**src/rtl/ghr_pkg.sv**
```systemverilog
// Shared defaults and sizing helpers for the speculative global history register
// and its checkpoint FIFO.
package ghr_pkg;

  localparam int HIST_W_DEFAULT     = 8;
  localparam int CKPT_DEPTH_DEFAULT = 4;

  // Occupancy counters need one extra bit so that "full" is distinct from "empty".
  function automatic int count_width(input int depth);
    return $clog2(depth) + 1;
  endfunction

endpackage

```
**src/rtl/ghr_ckpt_fifo.sv**
```systemverilog
// Circular FIFO of history checkpoints, one per in-flight branch.
// Callers must not push when full or pop when empty; clear wins over push and pop.
module ghr_ckpt_fifo
  import ghr_pkg::*;
#(
  parameter int W     = HIST_W_DEFAULT,
  parameter int DEPTH = CKPT_DEPTH_DEFAULT
) (
  input  logic                          clk,
  input  logic                          reset,
  input  logic                          push,
  input  logic [W-1:0]                  push_data,
  input  logic                          pop,
  input  logic                          clear,
  output logic [W-1:0]                  head,
  output logic [count_width(DEPTH)-1:0] count
);

  localparam int PW = $clog2(DEPTH);
  localparam int CW = count_width(DEPTH);

  logic [W-1:0]  mem [DEPTH];
  logic [PW-1:0] wr_ptr;
  logic [PW-1:0] rd_ptr;

  // DEPTH is a power of two, so the pointers wrap naturally at PW bits.
  always_ff @(posedge clk or posedge reset) begin
    if (reset) begin
      wr_ptr <= '0;
      rd_ptr <= '0;
      count  <= '0;
    end else if (clear) begin
      wr_ptr <= '0;
      rd_ptr <= '0;
      count  <= '0;
    end else begin
      if (push) wr_ptr <= wr_ptr + 1'b1;
      if (pop)  rd_ptr <= rd_ptr + 1'b1;
      case ({push, pop})
        2'b10:   count <= count + CW'(1);
        2'b01:   count <= count - CW'(1);
        default: count <= count;
      endcase
    end
  end

  always_ff @(posedge clk) begin
    if (push && !clear) mem[wr_ptr] <= push_data;
  end

  assign head = mem[rd_ptr];

endmodule

```
**src/rtl/spec_global_history.sv**
```systemverilog
// Speculative and architectural global branch history with checkpointed recovery
// on misprediction and rollback to the committed history on flush.
module spec_global_history
  import ghr_pkg::*;
#(
  parameter int HIST_W     = HIST_W_DEFAULT,
  parameter int CKPT_DEPTH = CKPT_DEPTH_DEFAULT
) (
  input  logic                               clk,
  input  logic                               reset,
  input  logic                               predict_valid,
  input  logic                               predict_taken,
  output logic                               predict_ready,
  input  logic                               resolve_valid,
  input  logic                               resolve_taken,
  input  logic                               resolve_mispredict,
  input  logic                               flush,
  output logic [HIST_W-1:0]                  hist,
  output logic [HIST_W-1:0]                  commit_hist,
  output logic [count_width(CKPT_DEPTH)-1:0] ckpt_count,
  output logic                               err_underflow
);

  localparam int CW = count_width(CKPT_DEPTH);

  logic              accept_predict;
  logic              resolve_ok;
  logic              recover;
  logic              underflow;
  logic              fifo_push;
  logic              fifo_pop;
  logic              fifo_clear;
  logic [HIST_W-1:0] ckpt_head;

  // Readiness is judged on the pre-pop count, so a full FIFO blocks a predict
  // even when a resolve frees a slot in the same cycle.
  assign predict_ready  = (ckpt_count != CW'(CKPT_DEPTH));
  assign accept_predict = predict_valid && predict_ready;
  assign resolve_ok     = resolve_valid && (ckpt_count != '0);
  assign underflow      = resolve_valid && (ckpt_count == '0);
  assign recover        = resolve_ok && resolve_mispredict;

  // Flush and misprediction both discard all younger checkpoints and any predict.
  always_comb begin
    fifo_push  = 1'b0;
    fifo_pop   = 1'b0;
    fifo_clear = 1'b0;
    if (flush || recover) begin
      fifo_clear = 1'b1;
    end else begin
      fifo_push = accept_predict;
      fifo_pop  = resolve_ok;
    end
  end

  ghr_ckpt_fifo #(
    .W     (HIST_W),
    .DEPTH (CKPT_DEPTH)
  ) u_ckpt_fifo (
    .clk       (clk),
    .reset     (reset),
    .push      (fifo_push),
    .push_data (hist),
    .pop       (fifo_pop),
    .clear     (fifo_clear),
    .head      (ckpt_head),
    .count     (ckpt_count)
  );

  // Recovery rebuilds history from the mispredicted branch's own checkpoint.
  always_ff @(posedge clk or posedge reset) begin
    if (reset) begin
      hist <= '0;
    end else if (flush) begin
      hist <= commit_hist;
    end else if (recover) begin
      hist <= {ckpt_head[HIST_W-2:0], resolve_taken};
    end else if (accept_predict) begin
      hist <= {hist[HIST_W-2:0], predict_taken};
    end
  end

  always_ff @(posedge clk or posedge reset) begin
    if (reset) begin
      commit_hist <= '0;
    end else if (!flush && resolve_ok) begin
      commit_hist <= {commit_hist[HIST_W-2:0], resolve_taken};
    end
  end

  // Sticky until reset so software can observe a lost resolve after the fact.
  always_ff @(posedge clk or posedge reset) begin
    if (reset) begin
      err_underflow <= 1'b0;
    end else if (!flush && underflow) begin
      err_underflow <= 1'b1;
    end
  end

endmodule

```
**config.mk**
```make
export PLATFORM = ihp-sg13g2
export DESIGN_NAME = spec_global_history
export DESIGN_NICKNAME = d
export VERILOG_FILES = /design/src/rtl/ghr_pkg.sv /design/src/rtl/ghr_ckpt_fifo.sv /design/src/rtl/spec_global_history.sv
export SDC_FILE = /design/constraint.sdc
export NUM_CORES = 1
export LEC_CHECK = 0
export BUFFER_PORTS_ARGS = -buffer_cell sg13g2_buf_2
export CORE_MARGIN = 24
export CORE_UTILIZATION = 45
export CTS_CLUSTER_SIZE = 5
export DETAILED_ROUTE_END_ITERATION = 16
export PLACE_DENSITY = 0.68
export SYNTH_ARGS = -nofsm -noshare
export SYNTH_HDL_FRONTEND = slang
export SYNTH_SLANG_ARGS = --single-unit
```
**constraint.sdc**
```tcl
create_clock -name clk -period 1.2 [get_ports clk]
set_input_delay 0.24 -clock clk [delete_from_list [all_inputs] [get_ports clk]]
set_output_delay 0.24 -clock clk [all_outputs]
set_load 0.1 [all_outputs]
```
**ihp-sg13g2_excerpts/config.mk**
```make
# Excerpt of ihp-sg13g2/config.mk
# A value set with ?= is a default, which the design's own settings replace.
export DONT_USE_CELLS += \
sg13g2_lgcp_1 \
sg13g2_sighold \
sg13g2_slgcp_1 \
sg13g2_dfrbp_2
export MIN_ROUTING_LAYER    ?= Metal2
export MAX_ROUTING_LAYER    ?= Metal5
```
**ihp-sg13g2_excerpts/tech.lef**
```lef
# Excerpt of ihp-sg13g2/lef/sg13g2_tech.lef
LAYER Metal1
  TYPE ROUTING ;
  DIRECTION HORIZONTAL ;
  PITCH 0.42 ;
  WIDTH 0.16 ;
END Metal1
LAYER Metal2
  TYPE ROUTING ;
  DIRECTION VERTICAL ;
  PITCH 0.48 ;
  WIDTH 0.20 ;
END Metal2
LAYER Metal3
  TYPE ROUTING ;
  DIRECTION HORIZONTAL ;
  PITCH 0.42 ;
  WIDTH 0.20 ;
END Metal3
LAYER Metal4
  TYPE ROUTING ;
  DIRECTION VERTICAL ;
  PITCH 0.48 ;
  WIDTH 0.20 ;
END Metal4
LAYER Metal5
  TYPE ROUTING ;
  DIRECTION HORIZONTAL ;
  PITCH 0.42 ;
  WIDTH 0.20 ;
END Metal5
# Excerpt of ihp-sg13g2/lef/sg13g2_stdcell.lef
SITE CoreSite
  CLASS CORE ;
  SIZE 0.48 BY 3.78 ;
END CoreSite
```
**ihp-sg13g2_excerpts/setRC.tcl**
```tcl
# Excerpt of ihp-sg13g2/setRC.tcl
# Resistance in kohm and capacitance in pF, per um of wire. Final timing uses extracted values instead.
set_layer_rc -layer Metal2 -resistance 2.53519E-03 -capacitance 1.69121E-04
set_layer_rc -layer Metal3 -resistance 1.54329E-03 -capacitance 1.82832E-04
set_layer_rc -layer Metal4 -resistance 6.31424E-04 -capacitance 1.66454E-04
set_layer_rc -layer Metal5 -resistance 6.84051E-04 -capacitance 8.57431E-05
set_wire_rc -signal -resistance 2.07259E-03 -capacitance 1.73072E-04
set_wire_rc -clock -resistance 2.48603E-03 -capacitance 1.44812E-04
```
**ihp-sg13g2_excerpts/cells.lib**
```liberty
/* Parts of the Liberty data used for synthesis and timing (excerpt, values as in the source). It
   holds, for a selection of cell families, the type with the most instances after synthesis of the
   first run. Some cells of the worst setup path after layout of the first run are included. Some of
   that path's arcs have their delay table, with only the index points near the path's slews and
   loads. Further tables are examples, with their first few index points only. Everything else is
   left out. */
/* ihp-sg13g2/lib/sg13g2_stdcell_typ_1p20V_25C.lib */
library (sg13g2_stdcell_typ_1p20V_25C) {
  delay_model : table_lookup;
  capacitive_load_unit (1,pf);
  leakage_power_unit : "1pW";
  time_unit : "1ns";
  voltage_unit : "1V";
  input_threshold_pct_fall : 50;
  input_threshold_pct_rise : 50;
  nom_temperature : 25;
  nom_voltage : 1.2;
  output_threshold_pct_fall : 50;
  output_threshold_pct_rise : 50;
  slew_lower_threshold_pct_fall : 20;
  slew_lower_threshold_pct_rise : 20;
  slew_upper_threshold_pct_fall : 80;
  slew_upper_threshold_pct_rise : 80;
  operating_conditions (sg13g2_stdcell_typ_1p20V_25C) {
    process : 1;
    temperature : 25;
    voltage : 1.2;
  }
  power_lut_template (POWER_7x7ds1) {
    variable_1 : input_transition_time;
    variable_2 : total_output_net_capacitance;
  }
  lu_table_template (TIMING_DELAY_7x7ds1) {
    variable_1 : input_net_transition;
    variable_2 : total_output_net_capacitance;
  }
  power_lut_template (passive_POWER_7x1ds1) {
    variable_1 : input_transition_time;
  }
  cell (sg13g2_a21oi_1) {
    area : 9.072;
    cell_leakage_power : 114.477;
    pin (Y) {
      direction : "output";
      function : "!((A1*A2)+B1)";
      max_capacitance : 0.3;
    }
    pin (A1) {
      direction : "input";
      capacitance : 0.00301392;
      rise_capacitance : 0.00298592;
      fall_capacitance : 0.00304192;
    }
    pin (A2) {
      direction : "input";
      capacitance : 0.00304949;
      rise_capacitance : 0.00309582;
      fall_capacitance : 0.00300316;
    }
    pin (B1) {
      direction : "input";
      capacitance : 0.00287829;
      rise_capacitance : 0.0029488;
      fall_capacitance : 0.00280779;
    }
  }
  cell (sg13g2_buf_1) {
    area : 7.2576;
    pin (X) {
      direction : "output";
      function : "A";
      max_capacitance : 0.3;
      timing () {
        related_pin : "A";
        timing_sense : positive_unate;
        timing_type : combinational;
        cell_rise (TIMING_DELAY_7x7ds1) {
          index_1 ("0.0966, 0.174");
          index_2 ("0.001, 0.0234");
          values ( \
            "0.0829743, 0.149228", \
            "0.103788, 0.170779" \
          );
        }
      }
    }
    pin (A) {
      direction : "input";
      capacitance : 0.00226339;
      rise_capacitance : 0.00229273;
      fall_capacitance : 0.00223405;
    }
  }
  cell (sg13g2_dfrbpq_1) {
    area : 48.9888;
    cell_leakage_power : 510.516;
    pin (Q) {
      direction : "output";
      function : "IQ";
      max_capacitance : 0.3;
    }
    pin (CLK) {
      direction : "input";
      capacitance : 0.00276968;
      rise_capacitance : 0.00296935;
      fall_capacitance : 0.00253673;
      internal_power () {
        rise_power (passive_POWER_7x1ds1) {
          index_1 ("0.0186, 0.0966, 0.174");
          values ( \
            "0.0110468, 0.0106605, 0.0106869" \
          );
        }
      }
    }
    pin (D) {
      direction : "input";
      capacitance : 0.00141962;
      rise_capacitance : 0.00140953;
      fall_capacitance : 0.00142972;
    }
    pin (RESET_B) {
      direction : "input";
      capacitance : 0.00508666;
      rise_capacitance : 0.00509659;
      fall_capacitance : 0.00507838;
    }
    ff (IQ,IQN) {
      clear : "RESET_B'";
      clocked_on : "CLK";
      next_state : "D";
    }
  }
  cell (sg13g2_dfrbpq_2) {
    area : 50.8032;
    pin (Q) {
      direction : "output";
      function : "IQ";
      max_capacitance : 0.6;
      timing () {
        related_pin : "CLK";
        timing_sense : non_unate;
        timing_type : rising_edge;
        cell_fall (TIMING_DELAY_7x7ds1) {
          index_1 ("0.0186, 0.0966");
          index_2 ("0.001, 0.0468");
          values ( \
            "0.166796, 0.229169", \
            "0.204373, 0.266674" \
          );
        }
      }
    }
    pin (CLK) {
      direction : "input";
      capacitance : 0.00277906;
      rise_capacitance : 0.00297907;
      fall_capacitance : 0.00254571;
    }
    pin (D) {
      direction : "input";
      capacitance : 0.00142328;
      rise_capacitance : 0.00141333;
      fall_capacitance : 0.00143324;
    }
    pin (RESET_B) {
      direction : "input";
      capacitance : 0.00513072;
      rise_capacitance : 0.00514108;
      fall_capacitance : 0.00512209;
    }
    ff (IQ,IQN) {
      clear : "RESET_B'";
      clocked_on : "CLK";
      next_state : "D";
    }
  }
  cell (sg13g2_mux2_1) {
    area : 18.144;
    cell_leakage_power : 246.339;
    pin (X) {
      direction : "output";
      function : "(!S*A0)+(S*A1)";
      max_capacitance : 0.3;
      internal_power () {
        related_pin : "S";
        rise_power (POWER_7x7ds1) {
          index_1 ("0.0186, 0.0966, 0.174");
          index_2 ("0.001, 0.0234, 0.039");
          values ( \
            "0.00907677, 0.00945737, 0.00948487", \
            "0.00898543, 0.00934673, 0.00940513", \
            "0.00895423, 0.00924473, 0.00930633" \
          );
        }
      }
    }
    pin (A0) {
      direction : "input";
      capacitance : 0.00278055;
      rise_capacitance : 0.00282301;
      fall_capacitance : 0.00273808;
    }
    pin (A1) {
      direction : "input";
      capacitance : 0.00288461;
      rise_capacitance : 0.0029269;
      fall_capacitance : 0.00284232;
    }
    pin (S) {
      direction : "input";
      capacitance : 0.00505031;
      rise_capacitance : 0.00509659;
      fall_capacitance : 0.00500403;
    }
  }
  cell (sg13g2_nand2_1) {
    area : 7.2576;
    cell_leakage_power : 81.2456;
    pin (Y) {
      direction : "output";
      function : "!(A*B)";
      max_capacitance : 0.3;
    }
    pin (A) {
      direction : "input";
      capacitance : 0.00288593;
      rise_capacitance : 0.00292764;
      fall_capacitance : 0.00284422;
    }
    pin (B) {
      direction : "input";
      capacitance : 0.00297812;
      rise_capacitance : 0.00309603;
      fall_capacitance : 0.0028602;
    }
  }
  cell (sg13g2_nand2_2) {
    area : 10.8864;
    pin (Y) {
      direction : "output";
      function : "!(A*B)";
      max_capacitance : 0.6;
      timing () {
        related_pin : "B";
        timing_sense : negative_unate;
        timing_type : combinational;
        cell_fall (TIMING_DELAY_7x7ds1) {
          index_1 ("0.0186, 0.0966");
          index_2 ("0.001, 0.0468, 0.078");
          values ( \
            "0.0335398, 0.133185, 0.199677", \
            "0.0573555, 0.170153, 0.237361" \
          );
        }
      }
    }
    pin (A) {
      direction : "input";
      capacitance : 0.00559162;
      rise_capacitance : 0.00568422;
      fall_capacitance : 0.00549903;
    }
    pin (B) {
      direction : "input";
      capacitance : 0.00571313;
      rise_capacitance : 0.00595231;
      fall_capacitance : 0.00547395;
    }
  }
  cell (sg13g2_nor2_1) {
    area : 7.2576;
    pin (Y) {
      direction : "output";
      function : "!(A+B)";
      max_capacitance : 0.3;
      timing () {
        related_pin : "B";
        timing_sense : negative_unate;
        timing_type : combinational;
        cell_rise (TIMING_DELAY_7x7ds1) {
          index_1 ("0.0186, 0.0966, 0.174");
          index_2 ("0.001, 0.0234");
          values ( \
            "0.0354437, 0.167884", \
            "0.0583183, 0.203188", \
            "0.0706742, 0.236449" \
          );
        }
      }
    }
    pin (A) {
      direction : "input";
      capacitance : 0.00304068;
      rise_capacitance : 0.00301218;
      fall_capacitance : 0.00306918;
    }
    pin (B) {
      direction : "input";
      capacitance : 0.00291906;
      rise_capacitance : 0.00299277;
      fall_capacitance : 0.00284534;
    }
  }
  cell (sg13g2_o21ai_1) {
    area : 9.072;
    cell_leakage_power : 126.64;
    pin (Y) {
      direction : "output";
      function : "!((A1+A2)*B1)";
      max_capacitance : 0.3;
    }
    pin (A1) {
      direction : "input";
      capacitance : 0.00337155;
      rise_capacitance : 0.00346418;
      fall_capacitance : 0.00327892;
    }
    pin (A2) {
      direction : "input";
      capacitance : 0.0033406;
      rise_capacitance : 0.00352754;
      fall_capacitance : 0.00315366;
    }
    pin (B1) {
      direction : "input";
      capacitance : 0.00320963;
      rise_capacitance : 0.00329962;
      fall_capacitance : 0.00311964;
    }
  }
}
```
Yosys cells after proc, flatten, opt, wreduce, memory -nomap -nowiden
Memories as Yosys holds them, arrays and structs flattened.
Index checks and enable logic that the tools add are counted.
{"block": "op_classes", "n_mux": 14, "n_reduce_logical": 16, "n_addsub": 4, "n_eq_ne": 3}
{"op": "2-to-1 mux 8 bit", "count": 3}
{"op": "nonzero test 3 bit", "count": 3}
{"op": "2-to-1 mux 2 bit", "count": 4}
{"op": "logical AND 1 bit", "count": 7}
{"op": "case mux 3 bit (2 select lines)", "count": 1}
{"op": "2-to-1 mux 1 bit", "count": 5}
{"op": "adder 2 x 1 -> 2 bit, second input constant", "count": 2}
{"op": "nonzero test 2 bit", "count": 2}
{"op": "adder 3 x 1 -> 3 bit, second input constant", "count": 1}
{"op": "logical NOT 3 bit", "count": 1}
{"op": "2-to-1 mux 3 bit", "count": 1}
{"op": "!= test 3 bit, second input constant", "count": 1}
{"op": "subtractor 3 x 1 -> 3 bit, second input constant", "count": 1}
{"op": "equality test 2 x 1 -> 1 bit, second input constant", "count": 1}
{"op": "equality test 2 bit, second input constant", "count": 1}
{"op": "logical NOT 1 bit", "count": 2}
{"op": "logical OR 1 bit", "count": 1}
{"block": "word_totals", "ramBits": 32, "in_bits": 8, "register_bits": 24, "mem_count": 1, "wordCells": 44}
{"memory": "u_ckpt_fifo.mem", "depth": 4, "width": 8, "rd": 1, "rd_ports_with_merged_regs": 0, "wr": 1, "line": "ghr_ckpt_fifo.sv:22", "text": "logic [W-1:0] mem [DEPTH];"}

Logic depth before layout (Yosys ltp)
Gate-level depths: netlist of the first run.
{"block": "depth", "ltp_word": 9, "depth_mapped": 7, "depth_no_buf": 5}

Cells and area by module
A second synthesis of the first run with hierarchy kept.
{"block": "unflattened", "hier_cells": 203, "area_unflattened_um2": 4791.8}
{"mod": "ghr_ckpt_fifo", "seq_area_each_um2": 1910.6, "n_inst": 1, "area_each_um2": 3231.4, "cells_per_inst": 116}
{"mod": "spec_global_history", "seq_area_each_um2": 832.8, "n_inst": 1, "area_each_um2": 1560.4, "cells_per_inst": 87}

Worst setup path after synthesis of the first run
No wires, ideal clock.
{"block": "synth_path", "path_kind": "reg2reg", "startpoint": "reg u_ckpt_fifo.count[0]", "endpoint": "mem u_ckpt_fifo.mem[0][0] in the netlist's numbering", "arrival_time_ps": 1331, "path_stages_with_launch": 8, "n_path_buf": 3, "period_less_slack_ps": 1452, "setup_ps": 121, "t_required_ps": 1079, "slack_ps": -252, "cell_sequence": "dfrbpq_1 -> buf_8 -> or3_1 -> a21o_1 -> buf_4 -> or4_1 -> buf_4 -> mux2_1"}
{"block": "synth_between", "elab_chain_cells": 9}
{"element": "start, declared", "line": "ghr_ckpt_fifo.sv:16", "text": "output logic [count_width(DEPTH)-1:0] count"}
{"element": "start signal, assigned", "line": "ghr_ckpt_fifo.sv:40", "text": "2'b10: count <= count + CW'(1);"}
{"element": "start signal, assigned", "line": "ghr_ckpt_fifo.sv:41", "text": "2'b01: count <= count - CW'(1);"}
{"element": "start signal, assigned", "line": "ghr_ckpt_fifo.sv:42", "text": "default: count <= count;"}
{"element": "nonzero test 3 bit", "line": "spec_global_history.sv:39", "text": "assign resolve_ok = resolve_valid && (ckpt_count != '0);"}
{"element": "logical AND 1 bit", "line": "spec_global_history.sv:39"}
{"element": "logical AND 1 bit", "line": "spec_global_history.sv:41", "text": "assign recover = resolve_ok && resolve_mispredict;"}
{"element": "logical OR 1 bit", "line": "spec_global_history.sv:48", "text": "if (flush || recover) begin"}
{"element": "2-to-1 mux 1 bit", "line": "spec_global_history.sv:48"}
{"element": "logical NOT 1 bit", "line": "ghr_ckpt_fifo.sv:48", "text": "if (push && !clear) mem[wr_ptr] <= push_data;"}
{"element": "logical AND 1 bit (*)", "line": "ghr_ckpt_fifo.sv:48"}
{"element": "2-to-1 mux 1 bit (*)", "line": "ghr_ckpt_fifo.sv:48"}
{"element": "2-to-1 mux 1 bit (implied by the code) (*)", "line": "ghr_ckpt_fifo.sv:48"}
{"element": "end, declared", "line": "ghr_ckpt_fifo.sv:22"}
Mark *: on every way between the ends. The rest lies on a longest branch, timed or not.

Final worst setup path of the first run
{"block": "layout_path", "startpoint": "reg u_ckpt_fifo.count[0]", "endpoint": "out predict_ready"}
{"block": "layout_between", "elab_chain_cells": 1}
{"element": "!= test 3 bit", "line": "spec_global_history.sv:37", "text": "assign predict_ready = (ckpt_count != CW'(CKPT_DEPTH));"}
{"element": "end, declared", "line": "spec_global_history.sv:13", "text": "output logic predict_ready,"}
No other way between the ends.

Cells and area after synthesis of the first run, for the excerpt's cell types
{"cell": "dfrbpq_1", "count": 52, "area_um2": 2547.4}
{"cell": "mux2_1", "count": 37, "area_um2": 671.3}
{"cell": "o21ai_1", "count": 19, "area_um2": 172.4}
{"cell": "nand2_1", "count": 16, "area_um2": 116.1}
{"cell": "a21oi_1", "count": 13, "area_um2": 117.9}
{"cell": "nor2_1", "count": 8, "area_um2": 58.1}
{"cell": "buf_1", "count": 6, "area_um2": 43.5}
{"cell": "types not in the excerpt (23)", "count": 65, "area_um2": 881.8}
{"cell": "all cells", "count": 216, "area_um2": 4608.6}

Cell delays on the worst setup path of the routed design of the first run
Loads are pin plus wire capacitance. Wire resistance can move a delay away from a plain table lookup.
{"block": "layout_path_start", "path_kind": "reg2out", "launch_clock_arrival_ns": 0.2284}
{"cell": "dfrbpq_2", "pins": "CLK->Q", "edges": "rise->fall", "wire_delay_in_ns": 0.0000, "input_transition_ns": 0.0460, "fanout": 4, "load_pF": 0.0151, "arc_delay_ns": 0.1991, "out_arrival_ns": 0.4274}
{"cell": "nor2_1", "pins": "B->Y", "edges": "fall->rise", "wire_delay_in_ns": 0.0002, "input_transition_ns": 0.0360, "fanout": 2, "load_pF": 0.0155, "arc_delay_ns": 0.1280, "out_arrival_ns": 0.5556}
{"cell": "buf_1", "pins": "A->X", "edges": "rise->rise", "wire_delay_in_ns": 0.0002, "input_transition_ns": 0.1428, "fanout": 3, "load_pF": 0.0146, "arc_delay_ns": 0.1358, "out_arrival_ns": 0.6917}
{"cell": "nand2_2", "pins": "B->Y", "edges": "rise->fall", "wire_delay_in_ns": 0.0001, "input_transition_ns": 0.0696, "fanout": 1, "load_pF": 0.0047, "arc_delay_ns": 0.0578, "out_arrival_ns": 0.7495}
{"cell": "buf_4", "pins": "A->X", "edges": "fall->fall", "wire_delay_in_ns": 0.0000, "input_transition_ns": 0.0399, "fanout": 1, "load_pF": 0.1045, "arc_delay_ns": 0.1420, "out_arrival_ns": 0.8916}
{"block": "layout_capture", "arrival_time_ns": 0.8936, "t_required_ns": 0.9600, "slack_ns": 0.0664}

==> flow_metrics.py, run 1 <==
metrics = {
    "placed_design": {
        "hpwl_mm": 5.98,
        "place_ws_ns": -0.0394,
        "gp_congestion": 0.502,
        "io_buffer_count": 28,
        "placed_cell_area_mm2": 0.00514,
    },
    "route": {
        "drc": 0,
        "drt_iter0_markers": 128,
        "totalWireLength_mm": 8.07,
        "vias_per_cell": 6.03,
        "first_pass_iters": 4,
        "vias": 1802,
        "antenna_left": 0,
        "wl_per_cell_um": 27.0,
    },
    "worst_setup_path": {
        "critPathLaunchType": "register",
        "r2r_slack_ns": 0.07,
        "r2r_start": "u_ckpt_fifo.count[1]",
        "reg2reg_to": "u_ckpt_fifo.mem[0][6]",
        "crit_path_end_kind": "output port",
        "path_class": "reg -> out",
        "crit_arrival_ns": 0.89,
        "ff2ff_path_depth": 5,
        "critPathMaxFanout": 4,
        "cp_data_required_time_ns": 0.96,
    },
    "floorplan": {
        "die_x_um": 149,
        "fp.coreArea_mm2": 0.00991,
        "initial_core_util_pct": 46.5,
        "taps": 0,
        "dieArea_mm2": 0.0223,
        "rows": 26,
        "die_h_um": 149,
        "ios": 29,
    },
    "cts": {
        "cts_tree": "done",
        "cts_made_buffers": 9,
        "cts_hold_buf": 0,
        "clk_pin_slew_ns": 0.05,
        "clk_latency_ns": 0.23,
        "htreeDepth": 3,
        "root_buffer": "buf_4",
        "clockBufferDepth": 2,
        "clock-sinks": 52,
    },
    "finish": {
        "fin_nets": 302,
        "postLayoutCellArea_mm2": 0.00534,
        "area_growth_pct": 15.9,
        "drive_gt1_share_pct": 18.7,
        "antenna_cells": 0,
        "multi_input_area_mm2": 0.00187,
        "regArea_mm2": 0.00255,
        "fillerInstances": 545,
    },
    "hold_path": {
        "min_to": "commit_hist[0]",
        "worstHoldPathType": "in -> reg",
        "min_path_cells": 2,
        "min_from": "resolve_taken",
    },
    "global_routing": {
        "grt_max_degree": 9,
        "antenna_found_initial": 0,
        "grt_pass1_wl_mm": 13.0,
        "grt_pass1_vias": 1931,
        "grt_overflow": 0,
        "grt_use_total_pct": 5.37,
    },
    "timing": {
        "drv_fanout": 0,
        "hold_violations": 0,
        "finalCriticalPeriod_ns": 1.13,
        "tightest_slew_ns": 0.264,
        "slew_headroom_pct": 89.5,
        "fin_ws_ns": 0.0664,
        "rsz0062_at_grt": "yes",
        "fin_skew_ns": 0.00493,
        "finalCritPeriodShare_pct": 94.5,
        "setup_viol": 0,
        "tns_ns": 0,
        "slew_violations": 0,
        "clock.fmax_ghz": 0.882,
    },
    "run_status": {
        "status": "complete, no violations",
    },
    "yosys": {
        "yosysMostFrequentCell": "dfrbpq_1",
        "yosysSeqAreaShare_pct": 55.3,
        "netlist_area_mm2": 0.00461,
        "synth_flop_cell": "dfrbpq_1",
        "ys_warn_count": 1,
        "synth_top_area_cell": "dfrbpq_1",
        "synthTopCellsByArea": "dfrbpq_1, mux2_1, mux4_1",
        "yosysTopAreaCellShare_pct": 55.3,
        "yosysUniqueCellTypes": 30,
        "synthTopCellsByCount": "dfrbpq_1, mux2_1, o21ai_1",
        "yosys_register_bits": 52,
        "synth.avg_cell_area_um2": 21.3,
        "syn-instance-count": 216,
    },
    "job": {
        "cap_violations": 0,
    },
    "pwr": {
        "p_leak_nw": 313,
        "ir_drop_v": 0.00979,
        "cellPowerDensity_mw_per_mm2": 1190,
    },
}
## area by class of cell
| type | instances | area share (%) |
|---|---|---|
| clock buffers | 12 | 2.85 |
| clock inverters | 4 | 0.407 |
| inverters | 8 | 0.815 |
| multi-input cells | 141 | 34.9 |
| flip-flops and latches | 52 | 47.8 |
| tie cells | 28 | 3.80 |
| repair buffers | 54 | 9.41 |
## cells by family (layout without fill, tap and decap cells)
kind of cell / count (synthesis) / in the layout / share of synthesized area [%]
AOI/OAI and AO/OA: 37 / 37 / 7.76
muxes: 44 / 44 / 20.4
DFF: 52 / 52 / 55.3
and+or+nand+nor: 57 / 57 / 11.4
xor gates and xnor gates: 3 / 3 / 0.945
other: 1 / 28 / 0.157
buffers and inverters: 22 / 78 / 4.13
## how the worst max path moves through the flow
| stage | from | end | cells after the start |
|---|---|---|---|
| 5_1_grt | u_ckpt_fifo.count[1] | u_ckpt_fifo.mem[3][0] | 5 |
| 3_3_place_gp | resolve_valid | hist[0] | 7 |
| 6_report | u_ckpt_fifo.count[0] | predict_ready | 4 |
| 4_1_cts | u_ckpt_fifo.count[0] | predict_ready | 4 |
| 3_5_place_dp | resolve_valid | hist[4] | 7 |
| 2_1_floorplan | u_ckpt_fifo.count[0] | u_ckpt_fifo.mem[0][0] | 7 |
## layout by cell type, fill, tap and decap left out, types with 7 or more instances in the layout
| master | instances |
|---|---|
| inv_1 | 12 |
| buf_2 | 36 |
| tiehi | 28 |
| a21oi_1 | 13 |
| nand2_1 | 15 |
| nor2_1 | 8 |
| buf_4 | 13 |
| buf_1 | 16 |
| dfrbpq_1 | 49 |
| mux4_1 | 7 |
| nand2b_1 | 9 |
| mux2_1 | 37 |
| o21ai_1 | 19 |
## critical path, cell delays in order, from the launching register on
cell      delay [ns]
dfrbpq_2        0.20
nor2_1          0.13
buf_1           0.14
nand2_2         0.06
buf_4           0.14
## repair_timing
action                     CTS  global route
setup buffers                0             1
setup endpoints to repair    0            23
resized for setup            0             3
## routing by layer
layer   track usage, %  wire, um
Metal3            8.53      3680
Metal2            13.4      4160
Metal4           0.105       228
Metal5               0         0
## sequential cells by signal, indices dropped and copies added, names as in the netlist
name	cells
u_ckpt_fifo.count	3
hist	8
err_underflow	1
u_ckpt_fifo.wr_ptr	2
u_ckpt_fifo.rd_ptr	2
u_ckpt_fifo.mem	28
commit_hist	8
## metrics by stage
stage	utilization, %	hold slack, ns	total power (W)	instances
CTS	53.6	0.193	0.00639	298
global route	53.9	0.193	0.00665	299
floorplan	-	0.299	0.00521	243
detailed placement	51.8	0.278	0.00569	282
finish	53.9	0.205	0.00634	299
global placement	51.8	0.274	0.00567	282
## power breakdown
group	internal [W]	total, W	switching [W]
combinational	0.000764	0.00210	0.00133
clock	0.000315	0.000690	0.000375
sequential	0.00323	0.00355	0.000321
total	0.00431	0.00634	0.00203
No activity file was read; power rests on OpenSTA's default activity.
==> inputs of run 2 (changes only) <==
Settings changed: ABC_CLOCK_PERIOD_IN_PS set to 1200, CORE_MARGIN 24 to 17, CTS_CLUSTER_DIAMETER set to 100.
==> run 2 against run 1 <==
Compared with the run above: register-to-register slack is essentially flat; clock skew rose by 0.0049 ns; sequential share of layout area is 0.83 points lower; critical path depth is 1 higher; flip-flop and latch count unchanged; non-clock buffer count grew 8; core utilization increased by 0.95 points; combinational power increased by 2%; cell count grew 2.7%; via count increased by 1.3%; routed wire length increased by 2.2%; critical path type is now reg -> reg; critical endpoint is now u_ckpt_fifo.mem[0][1]; largest cell class unchanged; highest routed layer unchanged.
==> flow_metrics.py, run 2 (synthesis results as in run 1) <==
metrics = {
    "pwr": {
        "p_leak_nw": 305,
        "cellPowerDensity_mw_per_mm2": 1180,
        "ir_drop_v": 0.0142,
        "p_total_w": 0.00643,
    },
    "floorplan": {
        "rows": 26,
        "die_h_um": 135,
        "die_x_um": 135,
        "taps": 0,
        "initial_core_util_pct": 46.5,
        "fp.coreArea_mm2": 0.00991,
        "ios": 29,
        "dieArea_mm2": 0.0183,
    },
    "cts": {
        "cts_made_buffers": 9,
        "htreeDepth": 3,
        "cts_tree": "done",
        "clock-sinks": 52,
        "root_buffer": "buf_4",
        "cts_hold_buf": 0,
        "clockBufferDepth": 2,
        "clk_latency_ns": 0.24,
        "clk_pin_slew_ns": 0.05,
    },
    "placed_design": {
        "gp_congestion": 0.473,
        "io_buffer_count": 28,
        "placed_cell_area_mm2": 0.00516,
        "hpwl_mm": 6.04,
    },
    "worst_setup_path": {
        "crit_path_end_kind": "register",
        "cp_data_required_time_ns": 1.32,
        "critPathLaunchType": "register",
        "crit_arrival_ns": 1.26,
        "critPathMaxFanout": 7,
        "path_class": "reg -> reg",
    },
    "finish": {
        "fin_nets": 310,
        "multi_input_area_mm2": 0.00188,
        "area_growth_pct": 18.0,
        "final_cell_mix": "dfrbpq_1, mux2_1, buf_2",
        "drive_gt1_share_pct": 18.6,
        "postLayoutCellArea_mm2": 0.00544,
        "largest_reg_flops": 28,
        "fillerInstances": 559,
        "antenna_cells": 0,
        "largestRegisters": "u_ckpt_fifo.mem: 28 flops, commit_hist: 8 flops, hist: 8 flops",
        "regMostFlops": "u_ckpt_fifo.mem",
        "regArea_mm2": 0.00255,
        "final_common_cell": "dfrbpq_1",
    },
    "global_routing": {
        "grt_pass1_vias": 1910,
        "grt_pass1_wl_mm": 13.1,
        "grt_use_total_pct": 6.50,
        "grt_max_degree": 9,
        "antenna_found_initial": 0,
        "grt_overflow": 0,
    },
    "timing": {
        "hold_violations": 0,
        "drv_fanout": 0,
        "slew_violations": 0,
        "finalCriticalPeriod_ns": 1.14,
        "fin_skew_ns": 0.00985,
        "clock.fmax_ghz": 0.878,
        "slew_headroom_pct": 91.4,
        "rsz0062_at_grt": "yes",
        "finalCritPeriodShare_pct": 94.9,
        "setup_viol": 0,
        "tightest_slew_ns": 0.216,
        "whs_ns": 0.184,
    },
    "route": {
        "drt_iter0_markers": 71,
        "drc": 0,
        "totalWireLength_mm": 8.24,
        "antenna_left": 0,
        "first_pass_iters": 4,
        "vias_per_cell": 5.94,
        "wl_per_cell_um": 26.8,
        "vias": 1825,
    },
    "hold_path": {
        "worstHoldPathType": "in -> reg",
    },
    "job": {
        "cap_violations": 0,
    },
    "run_status": {
        "status": "complete, no violations",
    },
}
==> run 2: cell types whose count changed in the layout (fill, tap and decap cells not counted), sizes merged <==
cell	delta
buf	+8
==> run 2: path summary, 6_finish.rpt <==
path,from,to,slack (ns),depth (start not counted)
setup reg to reg,u_ckpt_fifo.count[0],u_ckpt_fifo.mem[0][1],0.06,5
hold / removal,flush,u_ckpt_fifo.count[0],0.18,2
min in group asynchronous,reset,commit_hist[0],0.34,2
setup / recovery,u_ckpt_fifo.count[0],u_ckpt_fifo.mem[0][1],0.06,5
max in group asynchronous,reset,err_underflow,0.62,3
hold reg to reg,err_underflow,err_underflow,0.29,1
==> run 2: layer usage <==
metal	vias up	global-route usage [%]	part of all wire [%]	routed length, um
Metal2	826	16.2	53	4340
Metal5	-	0	0	0
Metal1	966	-	-	-
Metal4	0	0	1.7	138
Metal3	33	10.4	46	3770
==> run 2: where the power goes <==
group	total, W	switching (W)	internal (W)
sequential	0.00357	0.000340	0.00323
combinational	0.00215	0.00134	0.000808
clock	0.000704	0.000389	0.000315
total	0.00643	0.00207	0.00436
==> run 2: repair_timing <==
item | CTS | global route
setup buffers | 0 | 9
endpoints found under the setup margin | 1 | 35
resized for setup | 1 | 4
pin swaps | 0 | 2
==> run 2: final cells by class <==
cell class                      count  share of cell area [%]
Tie cell                           28                    3.74
Timing Repair Buffer               62                    10.8
Multi-Input combinational cell    141                    34.5
Sequential cell                    52                    46.9
Inverter                            8                   0.801
Clock buffer                       12                    2.80
Clock inverter                      4                   0.400
==> run 2: worst max-delay path, cell delays in order, from the launching register on <==
cell and delay, ns:
dfrbpq_2 0.21, or3_1 0.20, a21o_1 0.16, or4_1 0.20, buf_8 0.11, mux2_1 0.14
==> run 2: per-stage QoR <==
| stage | setup slack (ns) | utilization [%] | std cells | setup TNS, ns |
|---|---|---|---|---|
| after floorplan | -0.0954 | - | 243 | -1.59 |
| after global placement | 0.0475 | 52.1 | 282 | 0 |
| after detailed placement | -0.0154 | 52.1 | 282 | -0.0514 |
| after CTS | 0.0246 | 53.9 | 298 | 0 |
| after global routing | -0.00810 | 54.9 | 307 | -0.0105 |
| final | 0.0613 | 54.9 | 307 | 0 |
